**config.mk**
```make
export PLATFORM = asap7
export DESIGN_NAME = microc_stack
export DESIGN_NICKNAME = d
export VERILOG_FILES = /design/src/rtl/microc_pkg.sv /design/src/rtl/microc_stack_pc_stack.sv /design/src/rtl/microc_stack.sv
export SDC_FILE = /design/constraint.sdc
export NUM_CORES = 1
export LEC_CHECK = 0
export ABC_AREA = 0
export BUFFER_PORTS_ARGS = -buffer_cell BUFx3_ASAP7_75t_R
export CAP_MARGIN = 20
export CORE_ASPECT_RATIO = 0.7
export CORE_MARGIN = 1.2
export CORE_UTILIZATION = 40
export CORNER = TC
export CTS_BUF_LIST = BUFx16f_ASAP7_75t_R
export DETAILED_ROUTE_END_ITERATION = 12
export SYNTH_ARGS = -nofsm -noshare
export SYNTH_HDL_FRONTEND = slang
export SYNTH_HIERARCHICAL = 1
export SYNTH_MINIMUM_KEEP_SIZE = 0
export SYNTH_SLANG_ARGS = --single-unit
```
**constraint.sdc**
```tcl
# times in ps, capacitances in fF
create_clock -name clk -period 1710 [get_ports clk]
set_clock_uncertainty 5 [all_clocks]
set_input_delay 342 -clock clk [delete_from_list [all_inputs] [get_ports clk]]
set_output_delay 342 -clock clk [all_outputs]
set_load 0.5 [all_outputs]
```
**src/rtl/microc_pkg.sv**
```systemverilog
// Shared constants for the microc datapath: ALU op codes and instruction field layout.
package microc_pkg;
  localparam int IW         = 16;
  localparam int OPCODE_W   = 6;
  localparam int OPCODE_LSB = 10;
  localparam int RA_W       = 4;
  localparam int RA1_LSB    = 8;
  localparam int RA2_LSB    = 4;
  localparam int WA3_LSB    = 0;
  localparam int IMM_LSB    = 4;
  localparam int IMM_W      = 8;
  localparam int NREGS      = 16;

  localparam logic [2:0] ALU_PASSA = 3'b000;
  localparam logic [2:0] ALU_NOTA  = 3'b001;
  localparam logic [2:0] ALU_ADD   = 3'b010;
  localparam logic [2:0] ALU_SUB   = 3'b011;
  localparam logic [2:0] ALU_AND   = 3'b100;
  localparam logic [2:0] ALU_OR    = 3'b101;
  localparam logic [2:0] ALU_NEGA  = 3'b110;
  localparam logic [2:0] ALU_NEGB  = 3'b111;
endpackage

```
**src/rtl/microc_stack_pc_stack.sv**
```systemverilog
// Return-address stack: pointer-indexed storage, full/empty decoded from the pointer,
// sticky error on overflow, underflow or simultaneous push/pop (pop wins).
module pc_stack #(
  parameter int PCW         = 10,
  parameter int STACK_DEPTH = 4
) (
  input  logic           clk,
  input  logic           reset,
  input  logic           push,
  input  logic           pop,
  input  logic [PCW-1:0] push_data,
  output logic [PCW-1:0] top,
  output logic           full,
  output logic           empty,
  output logic           err
);
  localparam int PW = $clog2(STACK_DEPTH);

  logic [PW:0]    ptr;
  logic [PW:0]    ptr_m1;
  logic [PCW-1:0] mem [STACK_DEPTH];
  logic           do_push, do_pop;

  assign full    = (ptr == (PW+1)'(STACK_DEPTH));
  assign empty   = (ptr == '0);
  assign ptr_m1  = ptr - (PW+1)'(1);
  assign top     = mem[ptr_m1[PW-1:0]];
  assign do_pop  = pop && !empty;
  assign do_push = push && !pop && !full;

  always_ff @(posedge clk or negedge reset) begin
    if (!reset) begin
      ptr <= '0;
      err <= 1'b0;
    end else begin
      if (do_pop)       ptr <= ptr_m1;
      else if (do_push) ptr <= ptr + (PW+1)'(1);
      if ((push && pop) || (push && full) || (pop && empty)) err <= 1'b1;
    end
  end

  // Storage is not reset; only entries below the pointer are ever read.
  always_ff @(posedge clk) begin
    if (do_push) mem[ptr[PW-1:0]] <= push_data;
  end
endmodule

```
**src/rtl/microc_stack.sv**
```systemverilog
// Single-cycle microcontroller datapath with external program ROM port and CALL/RET stack.
// Define MICROC_CARRY_FLAG_EN to add a registered carry/borrow flag on c.
module microc_stack
  import microc_pkg::*;
#(
  parameter int DW          = 8,
  parameter int PCW         = 10,
  parameter int STACK_DEPTH = 4
) (
  input  logic                clk,
  input  logic                reset,
  output logic [PCW-1:0]      pc,
  input  logic [IW-1:0]       instr,
  output logic [OPCODE_W-1:0] Opcode,
  output logic                z,
  output logic                c,
  input  logic                s_inc,
  input  logic                s_inm,
  input  logic                we3,
  input  logic                wez,
  input  logic [2:0]          Op,
  input  logic                s_call,
  input  logic                s_ret,
  output logic                stk_full,
  output logic                stk_empty,
  output logic                stk_err
);
  logic [RA_W-1:0] ra1, ra2, wa3;
  logic [DW-1:0]   imm, rd1, rd2, wd3, res, sum, diff;
  logic [DW-1:0]   rf [NREGS];
  logic [PCW-1:0]  pc_inc, pc_next, target, stk_top;

  assign Opcode = instr[OPCODE_LSB +: OPCODE_W];
  assign ra1    = instr[RA1_LSB +: RA_W];
  assign ra2    = instr[RA2_LSB +: RA_W];
  assign wa3    = instr[WA3_LSB +: RA_W];
  assign imm    = DW'(instr[IMM_LSB +: IMM_W]);
  assign target = instr[PCW-1:0];

  // Register file: async reads see the pre-edge value on same-address writes.
  assign rd1 = rf[ra1];
  assign rd2 = rf[ra2];
  assign wd3 = s_inm ? imm : res;

  always_ff @(posedge clk) begin
    if (we3) rf[wa3] <= wd3;
  end

`ifdef MICROC_CARRY_FLAG_EN
  logic [DW:0] add_w, sub_w;
  logic        c_next;
  assign add_w  = {1'b0, rd1} + {1'b0, rd2};
  assign sub_w  = {1'b0, rd1} - {1'b0, rd2};
  assign sum    = add_w[DW-1:0];
  assign diff   = sub_w[DW-1:0];
  // sub_w[DW] is set exactly when rd1 < rd2, i.e. the borrow.
  assign c_next = (Op == ALU_ADD) ? add_w[DW] : (Op == ALU_SUB) ? sub_w[DW] : 1'b0;

  always_ff @(posedge clk or negedge reset) begin
    if (!reset)   c <= 1'b0;
    else if (wez) c <= c_next;
  end
`else
  assign sum  = rd1 + rd2;
  assign diff = rd1 - rd2;
  assign c    = 1'b0;
`endif

  always_comb begin
    res = rd1;
    unique case (Op)
      ALU_PASSA: res = rd1;
      ALU_NOTA:  res = ~rd1;
      ALU_ADD:   res = sum;
      ALU_SUB:   res = diff;
      ALU_AND:   res = rd1 & rd2;
      ALU_OR:    res = rd1 | rd2;
      ALU_NEGA:  res = -rd1;
      ALU_NEGB:  res = -rd2;
    endcase
  end

  always_ff @(posedge clk or negedge reset) begin
    if (!reset)   z <= 1'b0;
    else if (wez) z <= (res == '0);
  end

  assign pc_inc = pc + PCW'(1);

  // RET beats CALL; a RET on an empty stack falls through to the next instruction.
  always_comb begin
    pc_next = pc_inc;
    if (s_ret)                 pc_next = stk_empty ? pc_inc : stk_top;
    else if (s_call || !s_inc) pc_next = target;
  end

  always_ff @(posedge clk or negedge reset) begin
    if (!reset) pc <= '0;
    else        pc <= pc_next;
  end

  pc_stack #(.PCW(PCW), .STACK_DEPTH(STACK_DEPTH)) u_stack (
    .clk       (clk),
    .reset     (reset),
    .push      (s_call),
    .pop       (s_ret),
    .push_data (pc_inc),
    .top       (stk_top),
    .full      (stk_full),
    .empty     (stk_empty),
    .err       (stk_err)
  );
endmodule
```
Word level (Yosys, flattened, before mapping)

Memory sizes are Yosys's and may differ from the RTL's.
Index checks and enable logic that the tools add are counted.

Reductions and logical operators: 17
Add/sub/neg operators: 7
Bitwise logic cells: 3
Multiplexer cells: 11
Eq/ne operators: 8

Operator list:

| cell                                                                  | count |
|---|---|
| 8-bit one-hot mux with 8 select lines                                 | 1 |
| 10-bit 2-to-1 mux                                                     | 3 |
| 8-bit negation                                                        | 2 |
| 3-bit equality test, second input constant                            | 5 |
| 10-bit by 1-bit adder with 10-bit output, second input constant       | 1 |
| 8-bit adder                                                           | 1 |
| 8-bit bitwise AND                                                     | 1 |
| 8-bit zero test                                                       | 1 |
| 8-bit 2-to-1 mux                                                      | 1 |
| 8-bit NOT                                                             | 1 |
| 8-bit bitwise OR                                                      | 1 |
| 8-bit subtractor                                                      | 1 |
| 3-bit by 2-bit equality test with 1-bit output, second input constant | 2 |
| 1-bit logical AND                                                     | 6 |
| 3-bit zero test                                                       | 2 |
| 3-bit 2-to-1 mux                                                      | 2 |
| 1-bit zero test                                                       | 4 |
| 1-bit 2-to-1 mux                                                      | 4 |
| 3-bit by 1-bit adder with 3-bit output, second input constant         | 1 |
| 3-bit by 1-bit equality test with 1-bit output, second input constant | 1 |
| 1-bit logical OR                                                      | 3 |
| 3-bit by 1-bit subtractor with 3-bit output, second input constant    | 1 |
| 2-bit nonzero test                                                    | 1 |

Output and inout port bits: 21
Memories kept: 2
Word-level logic and storage cells: 52
Bits in writable memories: 168
Input port bits: 27
Bits in registers: 15

Memory list:

| memory      | words | width | read ports | clocked after Yosys merged registers in | wr ports | RTL line                    | RTL |
|---|---|---|---|---|---|---|---|
| rf          | 16    | 8     | 2          | 0                                       | 1        | microc_stack.sv:30          | `logic [DW-1:0] rf [NREGS];` |
| u_stack.mem | 4     | 10    | 1          | 0                                       | 1        | microc_stack_pc_stack.sv:21 | `logic [PCW-1:0] mem [STACK_DEPTH];` |

Longest topological paths before layout

Gate-level depths: netlist (run 1).

Depth after elaboration: 5
Mapped depth: 18
Depth with buffers taken out: 15

Cells and area by module

Netlist (run 1), hierarchy kept.

By module, submodules not included:

| module       | cells each | instances | area an instance (um2) | sequential area each (um2) |
|---|---|---|---|---|
| microc_stack | 1,278      | 1         | 149.445                | 41.495 |
| pc_stack     | 229        | 1         | 30.151                 | 13.180 |

Least setup slack after synthesis (run 1)

Ideal clock, no wire load.

Kind: input -> register
Start: input instr[9]
End: memory rf[5][3]
Data required time: 1,686.6 ps
Setup slack: 812.1 ps
Path buffers: 5
Stages on the path: 17
Arrival: 874.5 ps
Library setup time: 18.4 ps
Path through: BUFx2 > BUFx2 > BUFx2 > OR3x1 > AND3x1 > AO21x1 > BUFx2 > OR2x2 > FAx1 > FAx1 > XOR2x2 > XNOR2x2 > OA221x2 > AO21x1 > OAI21x1 > BUFx2 > OA21x2

Cells in the longest elaborated chain, start to end: 4
Elaborated cells on any way between the ends: 9
Those cells by class: add/sub: 3; mux: 2; bitwise: 3; memory: 1

Ends and longest elaborated chain:

| what                                    | RTL line           | RTL |
|---|---|---|
| start, declared                         | microc_stack.sv:13 | `input logic [IW-1:0] instr,` |
| memory read 16 x 8 bit *                | n/a                |  |
| 8-bit negation (tied with other cells)  | microc_stack.sv:78 | `ALU_NEGA: res = -rd1;` |
| 8-bit one-hot mux with 8 select lines * | microc_stack.sv:71 | `unique case (Op)` |
| 8-bit 2-to-1 mux *                      | microc_stack.sv:43 | `assign wd3 = s_inm ? imm : res;` |
| end, declared                           | microc_stack.sv:30 |  |

Every way passes the cells marked *; elsewhere a longest branch is shown, timed or not.

Final worst setup path (run 1)

Start: input instr[4]
End: memory rf[15][3]

Cells in the longest elaborated chain, start to end: 4
Elaborated cells on any way between the ends: 8
Those cells by class: add/sub: 3; mux: 2; bitwise: 2; memory: 1

Ends and longest elaborated chain:

| what                                    | RTL line           | RTL |
|---|---|---|
| memory read 16 x 8 bit *                | n/a                |  |
| 8-bit negation (tied with other cells)  | microc_stack.sv:79 | `ALU_NEGB: res = -rd2;` |
| 8-bit one-hot mux with 8 select lines * | microc_stack.sv:71 |  |
| 8-bit 2-to-1 mux *                      | microc_stack.sv:43 |  |

Marks and branches as above.

==> results.yml, run 1 <==
run:
  maxCapViolCount: 0
placed_design:
  dp_hpwl_mm: 3.069
  routabilityCongestion: 0.5850
  io_buffers: 38
synthesis:
  syn_area_um2: 179.6
  ys_ff_latch: 183
  synth-seq-area-share_pct: 30.44
  synth.top_cell.area_share_pct: 27.28
  avgSynthCellArea_um2: 0.1192
  ys_warn_count: 33
  synth-main-ff-cell: "DFFHQNx1"
  syn_inst: 1507
  synth.distinct_cells: 50
  synth.largest_area_cell: "DFFHQNx1"
  synth_area_leaders: "DFFHQNx1 (27%), NAND2x1 (13%), OA21x2 (9.3%)"
  async_flop_share_pct: 8.197
floorplan:
  core_um2: 443.5
  dieHeight_um: 20.13
  boundaryPins: 48
  die_x_um: 27.73
  dieArea_um2: 558.1
  initial_core_util_pct: 40.49
  rows: 65
sta:
  worst_pin_slew_ps: 315.6
  setup_viol: 0
  clock.fmax_ghz: 0.9786
  rsz0062_at_grt: "false"
  final.setup.tns_ps: 0
  min_period_ps: 1022
  maxSlewHeadroom_pct: 1.387
  period_share_pct: 59.76
  finalHoldViolCount: 0
  drv_slew: 0
setup_path:
  cp.required_ps: 1750
  cp-end-kind: "flop"
  worstPathArrival_ps: 1062
  startpoint_type: "input pin"
  r2r_slack_ps: 1104
  crit_type: "in -> reg"
  critPathMaxFanout: 62
cells_and_area:
  syn_to_final_growth_pct: 4.482
  final_common_cell: "NAND2x1"
  diodes: 0
  layout-drive-gt1-share_pct: 36.65
  final_nets: 1492
  final_cell_mix: "NAND2x1 (269), DFFHQNx1 (168), OA21x2 (163)"
clock_tree:
  cts-root-buf: "BUFx16f"
  cts_num_sinks: 183
  clkTransAtPathRegs_ps: 17
  clk_latency_ps: 66
  cts_hold_buf: 0
  cts_max_level: 4
  cts_buffers: 17
  cts_setup_buffers: 0
  clock_path_buffers: 2
  tritoncts: "built"
  post_cts_resize_count: 0
grt:
  track_usage_pct: 9.392
  grt_pass1_wl_mm: 6.621
  overflow: 0
  grt_max_degree: 79
  grt_pass1_vias: 11510
power_and_ir_drop:
  p_per_area_mw_per_mm2: 3457
  power.leakage_nw: 147.7
  ir_drop_v: 0.001197
  finalPower_mw: 0.6488
drt:
  routed_wl_mm: 4.431
  via_count: 13600
  avgRoutedWirePerCell_um: 2.703
  firstDrtPassIters: 4
  drc: 0
  antenna_left: 0
  via_per_inst: 8.299
  drtIter0Drc: 424
outcome:
  status: "finished, final reports clean"
hold_path:
  holdCritPathClass: "reg -> reg"
report_power, final:
part / total [mW] / switching (mW) / internal, mW
Sequential: 0.238 / 0.0385 / 0.200
Combinational: 0.268 / 0.123 / 0.145
Clock: 0.142 / 0.0613 / 0.0811
Total: 0.649 / 0.223 / 0.425
final cells by class:
cell class	count	area [um2]
fill	2183	255.9
multi-input combinational	1078	109.8
sequential	183	54.68
clock buffer	19	6.094
inverter	125	5.511
tap	163	4.753
timing repair buffer	42	3.674
clock inverter	13	2.464
tie	16	0.6998
critical path: stages:
cell and delay, ps:
BUFx3 69, INVx1 133, AND2x2 57, AO22x1 32, OR3x1 37, AND2x2 27, XNOR2x2 31, FAx1 37
FAx1 44, XOR2x2 44, XNOR2x2 35, OA221x2 36, AO21x1 26, OAI21x1 55, OA21x2 42
Yosys cell counts (all sizes together) (22+ instances only):
master and instances:
DFFHQN 168, NAND2 269, AND3 25, AND2 77, BUF 118, AO21 150, OR3 28, XNOR2 27
NOR2 44, OA211 130, OA33 22, INV 125, OR2 27, OA21 163
routing by layer:
layer / vias up / GRT usage [%] / wire [um]
M1: 5093 / - / -
M7: - / 0 / 0
M5: 6 / 1.576 / 62
M3: 861 / 16.50 / 1916
M6: 0 / 0.03350 / 0
M2: 7564 / 25.69 / 2020
M4: 78 / 2.204 / 431
state kept, by name, indices dropped and copies added, names as in the netlist:
signal       flops
u_stack/mem     40
u_stack/err      1
rf             128
pc              10
u_stack/ptr      3
z                1
metrics by stage:
step | hold WS (ps) | instances | cell area [um2] | utilization [%] | setup slack (ps)
2_1_floorplan | 46.57 | 1520 | 180.2 | - | 812.1
4_1_cts | 50.25 | 1639 | 187.6 | 42.31 | 690.7
3_3_place_gp | 48.64 | 1607 | 179.1 | 40.38 | 629.4
3_5_place_dp | 50.26 | 1607 | 179.1 | 40.38 | 625.7
6_report | 50.08 | 1639 | 187.6 | 42.31 | 688.1
5_1_grt | 51.85 | 1639 | 187.6 | 42.31 | 659.9
worst paths after layout:
check                               startpoint                          to  cells past startpoint
min in group asynchronous                reset  u_stack/ptr[0]$_DFFE_PN0P_                      1
max in group asynchronous                reset             pc[5]$_DFF_PN0_                      1
setup reg to reg           rf[11][0]$_DFFE_PP_          rf[5][7]$_DFFE_PP_                     12
hold / removal             rf[12][0]$_DFFE_PP_         rf[12][0]$_DFFE_PP_                      1
hold reg to reg            rf[12][0]$_DFFE_PP_         rf[12][0]$_DFFE_PP_                      1
setup / recovery                      instr[4]         rf[15][3]$_DFFE_PP_                     15
cells by family after synthesis:
group                      Yosys count  share of synthesized area, %
xor gates and xnor gates            30                         2.695
AOI/OAI and AO/OA                  543                         32.97
and+or+nand+nor                    499                         24.94
other                                3                       0.07306
buffers and inverters              243                         8.362
adders and majority gates            6                        0.5196
DFF                                183                         30.44
Note: power is estimated with default switching activity, not from simulation.
==> inputs of run 2 (changes only) <==
==> constraint.sdc (replaced) <==
# times in ps, capacitances in fF
create_clock -name clk -period 910 [get_ports clk]
set_clock_uncertainty 5 [all_clocks]
set_input_delay 182 -clock clk [delete_from_list [all_inputs] [get_ports clk]]
set_output_delay 182 -clock clk [all_outputs]
set_load 0.5 [all_outputs]
==> results.yml, run 2 (same netlist as run 1, synthesis figures left out) <==
floorplan:
  dieArea_um2: 558.1
  boundaryPins: 48
  core_um2: 443.5
  dieHeight_um: 20.13
  die_x_um: 27.73
  rows: 65
  initial_core_util_pct: 40.49
hold_path:
  holdCritPathClass: "reg -> reg"
clock_tree:
  clk_latency_ps: 69
  cts_hold_buf: 0
  post_cts_resize_count: 0
  cts_num_sinks: 183
  cts-root-buf: "BUFx16f"
  cts_max_level: 4
  clock_path_buffers: 2
  cts_buffers: 17
  tritoncts: "built"
  clkTransAtPathRegs_ps: 19
  cts_setup_buffers: 0
sta:
  clock.fmax_ghz: 1.310
  min_period_ps: 763.3
  period_share_pct: 83.87
  rsz0062_at_grt: "false"
  worst_pin_slew_ps: 230.0
  drv_slew: 0
  setup_viol: 0
  finalHoldViolCount: 0
  maxSlewHeadroom_pct: 28.11
  final.setup.tns_ps: 0
setup_path:
  cp.required_ps: 947
  worstPathArrival_ps: 800
  crit_type: "in -> reg"
  startpoint_type: "input pin"
  critPathMaxFanout: 31
  cp-end-kind: "flop"
drt:
  routed_wl_mm: 4.479
  via_count: 13740
  firstDrtPassIters: 4
  drc: 0
  antenna_left: 0
  via_per_inst: 8.349
  drtIter0Drc: 408
  avgRoutedWirePerCell_um: 2.721
cells_and_area:
  final_nets: 1499
  fin_cells: 1646
  fillers: 2256
  final_common_cell: "NAND2x1"
  syn_to_final_growth_pct: 4.855
  final_cell_mix: "NAND2x1 (269), DFFHQNx1 (168), OA21x2 (163)"
  layout-drive-gt1-share_pct: 36.95
  largest_register_ffs: 128
  diodes: 0
  regMostFlops: "rf"
grt:
  grt_max_degree: 71
  overflow: 0
  grt_pass1_vias: 11670
  grt_pass1_wl_mm: 6.744
  track_usage_pct: 9.569
power_and_ir_drop:
  p_per_area_mw_per_mm2: 6514
  power.leakage_nw: 149.3
  ir_drop_v: 0.002287
  finalPower_mw: 1.227
placed_design:
  routabilityCongestion: 0.6125
  io_buffers: 38
  dp_cells: 1614
  dp_hpwl_mm: 3.167
run:
  maxCapViolCount: 0
outcome:
  status: "finished, final reports clean"
==> run 2: cell types whose count changed in the layout (fill, tap and decap cells not counted), moves of 2 or more <==
cell and change:
BUFx6f +4, BUFx3 +3, CKINVDCx5p33 -2, INVx5 -2, INVx8 +2
==> run 2: final timing paths <==
check                                    start                          to  slack [ps]  cells after the start
hold / removal             rf[12][0]$_DFFE_PP_         rf[12][0]$_DFFE_PP_          49                      1
min in group asynchronous                reset  u_stack/ptr[0]$_DFFE_PN0P_         114                      1
max in group asynchronous                reset             pc[1]$_DFF_PN0_         761                      1
hold reg to reg            rf[12][0]$_DFFE_PP_         rf[12][0]$_DFFE_PP_          49                      1
setup / recovery                      instr[4]          rf[6][3]$_DFFE_PP_         147                     15
setup reg to reg            rf[7][0]$_DFFE_PP_          rf[6][3]$_DFFE_PP_         297                     14
==> run 2: cell type report <==
type | instances | area [um2] | share of cell area (%)
clock inverter | 12 | 1.968 | 1.045
clock buffer | 20 | 6.415 | 3.407
multi-input combinational | 1078 | 109.8 | 58.29
sequential | 183 | 54.68 | 29.03
tap | 163 | 4.753 | 2.524
timing repair buffer | 49 | 4.520 | 2.400
inverter | 125 | 5.511 | 2.927
tie | 16 | 0.6998 | 0.3716
==> run 2: stage by stage <==
stage / setup WS (ps) / util (%) / cell area, um2 / hold WS [ps]
2_1_floorplan: 172.1 / - / 180.2 / 46.57
3_3_place_gp: 97.50 / 40.57 / 179.9 / 48.48
3_5_place_dp: 90.85 / 40.57 / 179.9 / 49.39
4_1_cts: 154.6 / 42.46 / 188.3 / 49.36
5_1_grt: 133.6 / 42.46 / 188.3 / 50.87
6_report: 146.7 / 42.46 / 188.3 / 48.57
==> run 2: power breakdown <==
part	leakage [nW]	total [mW]	internal, mW	switching (mW)
sequential	40.9	0.448	0.375	0.0729
clock	12.0	0.274	0.159	0.114
combinational	96.4	0.505	0.272	0.232
total	149	1.23	0.807	0.420
==> run 2: routing by layer <==
metal	vias up	wire length, um	track usage [%]
M2	7624	2010	26.56
M6	0	0	0.03350
M4	80	488	2.438
M5	6	86	1.748
M1	5108	-	-
M3	925	1892	16.26
M7	-	0	0
==> run 2: critical path: stages <==
cell     delay [ps]
BUFx3            16
INVx1            95
AO21x1           41
AO22x1           31
OR3x1            25
AND2x2           26
XNOR2x2          39
FAx1             41
FAx1             47
XOR2x2           44
XNOR2x2          35
OA221x2          36
AO21x1           26
OAI21x1          58
OA21x2           43
==> inputs of run 3 (changes only) <==
==> constraint.sdc (replaced) <==
# times in ps, capacitances in fF
create_clock -name clk -period 675 [get_ports clk]
set_clock_uncertainty 5 [all_clocks]
set_input_delay 135 -clock clk [delete_from_list [all_inputs] [get_ports clk]]
set_output_delay 135 -clock clk [all_outputs]
set_load 0.5 [all_outputs]
==> results.yml, run 3 (same netlist as run 1, synthesis figures left out) <==
outcome:
  status: "finished, final reports clean"
sta:
  min_period_ps: 623.7
  finalHoldViolCount: 0
  period_share_pct: 92.40
  maxSlewHeadroom_pct: 35.42
  drv_slew: 0
  clock.fmax_ghz: 1.603
  final.setup.tns_ps: 0
  fin_ws_ps: 51.31
  worst_pin_slew_ps: 206.6
  setup_viol: 0
  rsz0062_at_grt: "false"
floorplan:
  die_x_um: 27.73
  dieArea_um2: 558.1
  rows: 65
  dieHeight_um: 20.13
  core_um2: 443.5
  boundaryPins: 48
  initial_core_util_pct: 40.49
cells_and_area:
  layout-drive-gt1-share_pct: 39.26
  final_cell_mix: "NAND2x1 (269), DFFHQNx1 (168), OA21x2 (163)"
  final_util_pct: 43.55
  final_nets: 1558
  regMostFlops: "rf"
  fillers: 2231
  syn_to_final_growth_pct: 7.550
  diodes: 0
  largest_register_ffs: 128
  final_common_cell: "NAND2x1"
run:
  maxCapViolCount: 0
hold_path:
  holdCritPathClass: "reg -> reg"
grt:
  overflow: 0
  grt_max_degree: 49
  grt_pass1_wl_mm: 6.678
  track_usage_pct: 9.476
  grt_pass1_vias: 11750
drt:
  firstDrtPassIters: 4
  via_count: 13910
  drtIter0Drc: 423
  routed_wl_mm: 4.477
  drc: 0
  avgRoutedWirePerCell_um: 2.627
  antenna_left: 0
  via_per_inst: 8.163
  wl_m4_um: 436
  drt-m2-wl_mm: 2.094
  dr_wl_m3_mm: 1.862
setup_path:
  startpoint_type: "input pin"
  cp.required_ps: 712
  worstPathArrival_ps: 660
  crit_type: "in -> reg"
  cp-end-kind: "flop"
  critPathMaxFanout: 37
clock_tree:
  tritoncts: "built"
  clkTransAtPathRegs_ps: 15
  cts_setup_buffers: 0
  cts_buffers: 17
  cts_hold_buf: 0
  cts_num_sinks: 183
  post_cts_resize_count: 0
  cts-root-buf: "BUFx16f"
  cts_max_level: 4
  clock_path_buffers: 2
  clk_latency_ps: 70
power_and_ir_drop:
  ir_drop_v: 0.003099
  power.leakage_nw: 156.5
  p_per_area_mw_per_mm2: 8540
placed_design:
  routabilityCongestion: 0.5919
  dp_hpwl_mm: 3.238
  io_buffers: 38
  place_ws_ps: 0.07044
[run 3: worst paths after layout]
path,cells after the start,slack (ps),startpoint,to
setup / recovery,14,51,instr[8],rf[8][6]$_DFFE_PP_
hold / removal,1,48,rf[12][0]$_DFFE_PP_,rf[12][0]$_DFFE_PP_
setup reg to reg,15,105,rf[15][0]$_DFFE_PP_,z$_DFFE_PN0P_
hold reg to reg,1,48,rf[12][0]$_DFFE_PP_,rf[12][0]$_DFFE_PP_
max in group asynchronous,1,573,reset,z$_DFFE_PN0P_
min in group asynchronous,1,69,reset,u_stack/err$_DFFE_PN0P_
[run 3: layer usage]
layer	part of all wire [%]	GRT usage, %
M7	0	0
M6	0	0
M5	1.9	1.684
M4	9.7	2.045
M3	42	16.10
M2	47	26.70
[run 3: through the flow]
| stage | cell area (um2) | total power, mW | cells | hold WS [ps] |
|---|---|---|---|---|
| 6_report | 193.2 | 1.650 | 1704 | 48.44 |
| 5_1_grt | 193.2 | 1.703 | 1704 | 50.47 |
| 4_1_cts | 193.2 | 1.650 | 1704 | 48.71 |
| 3_5_place_dp | 186.0 | 1.315 | 1673 | 48.68 |
| 3_3_place_gp | 186.0 | 1.310 | 1673 | 48.58 |
| 2_1_floorplan | 180.3 | 1.215 | 1520 | 46.57 |
[run 3: layout make-up]
class                      instances  area, um2  share of cell area [%]
clock inverter                    12      1.094                  0.5661
sequential                       183      54.68                   28.31
inverter                         125      5.511                   2.853
clock buffer                      19      6.094                   3.155
tap                              163      4.753                   2.461
multi-input combinational       1078      109.8                   56.83
timing repair buffer             108      10.56                   5.465
tie                               16     0.6998                  0.3623
[run 3: critical path, stage by stage]
cell	delay, ps
BUFx3	33
INVx1	20
BUFx10	31
OA211x2	56
OA33x2	45
AND2x2	25
OR2x2	23
OR5x1	54
XOR2x2	37
AO221x1	34
AO211x2	28
AND3x1	29
AO21x2	46
OA21x2	34
[run 3: power breakdown]
group	switching, mW	total, mW	internal, mW
Sequential	0.103	0.609	0.507
Clock	0.139	0.337	0.199
Combinational	0.314	0.703	0.388
Total	0.556	1.65	1.09
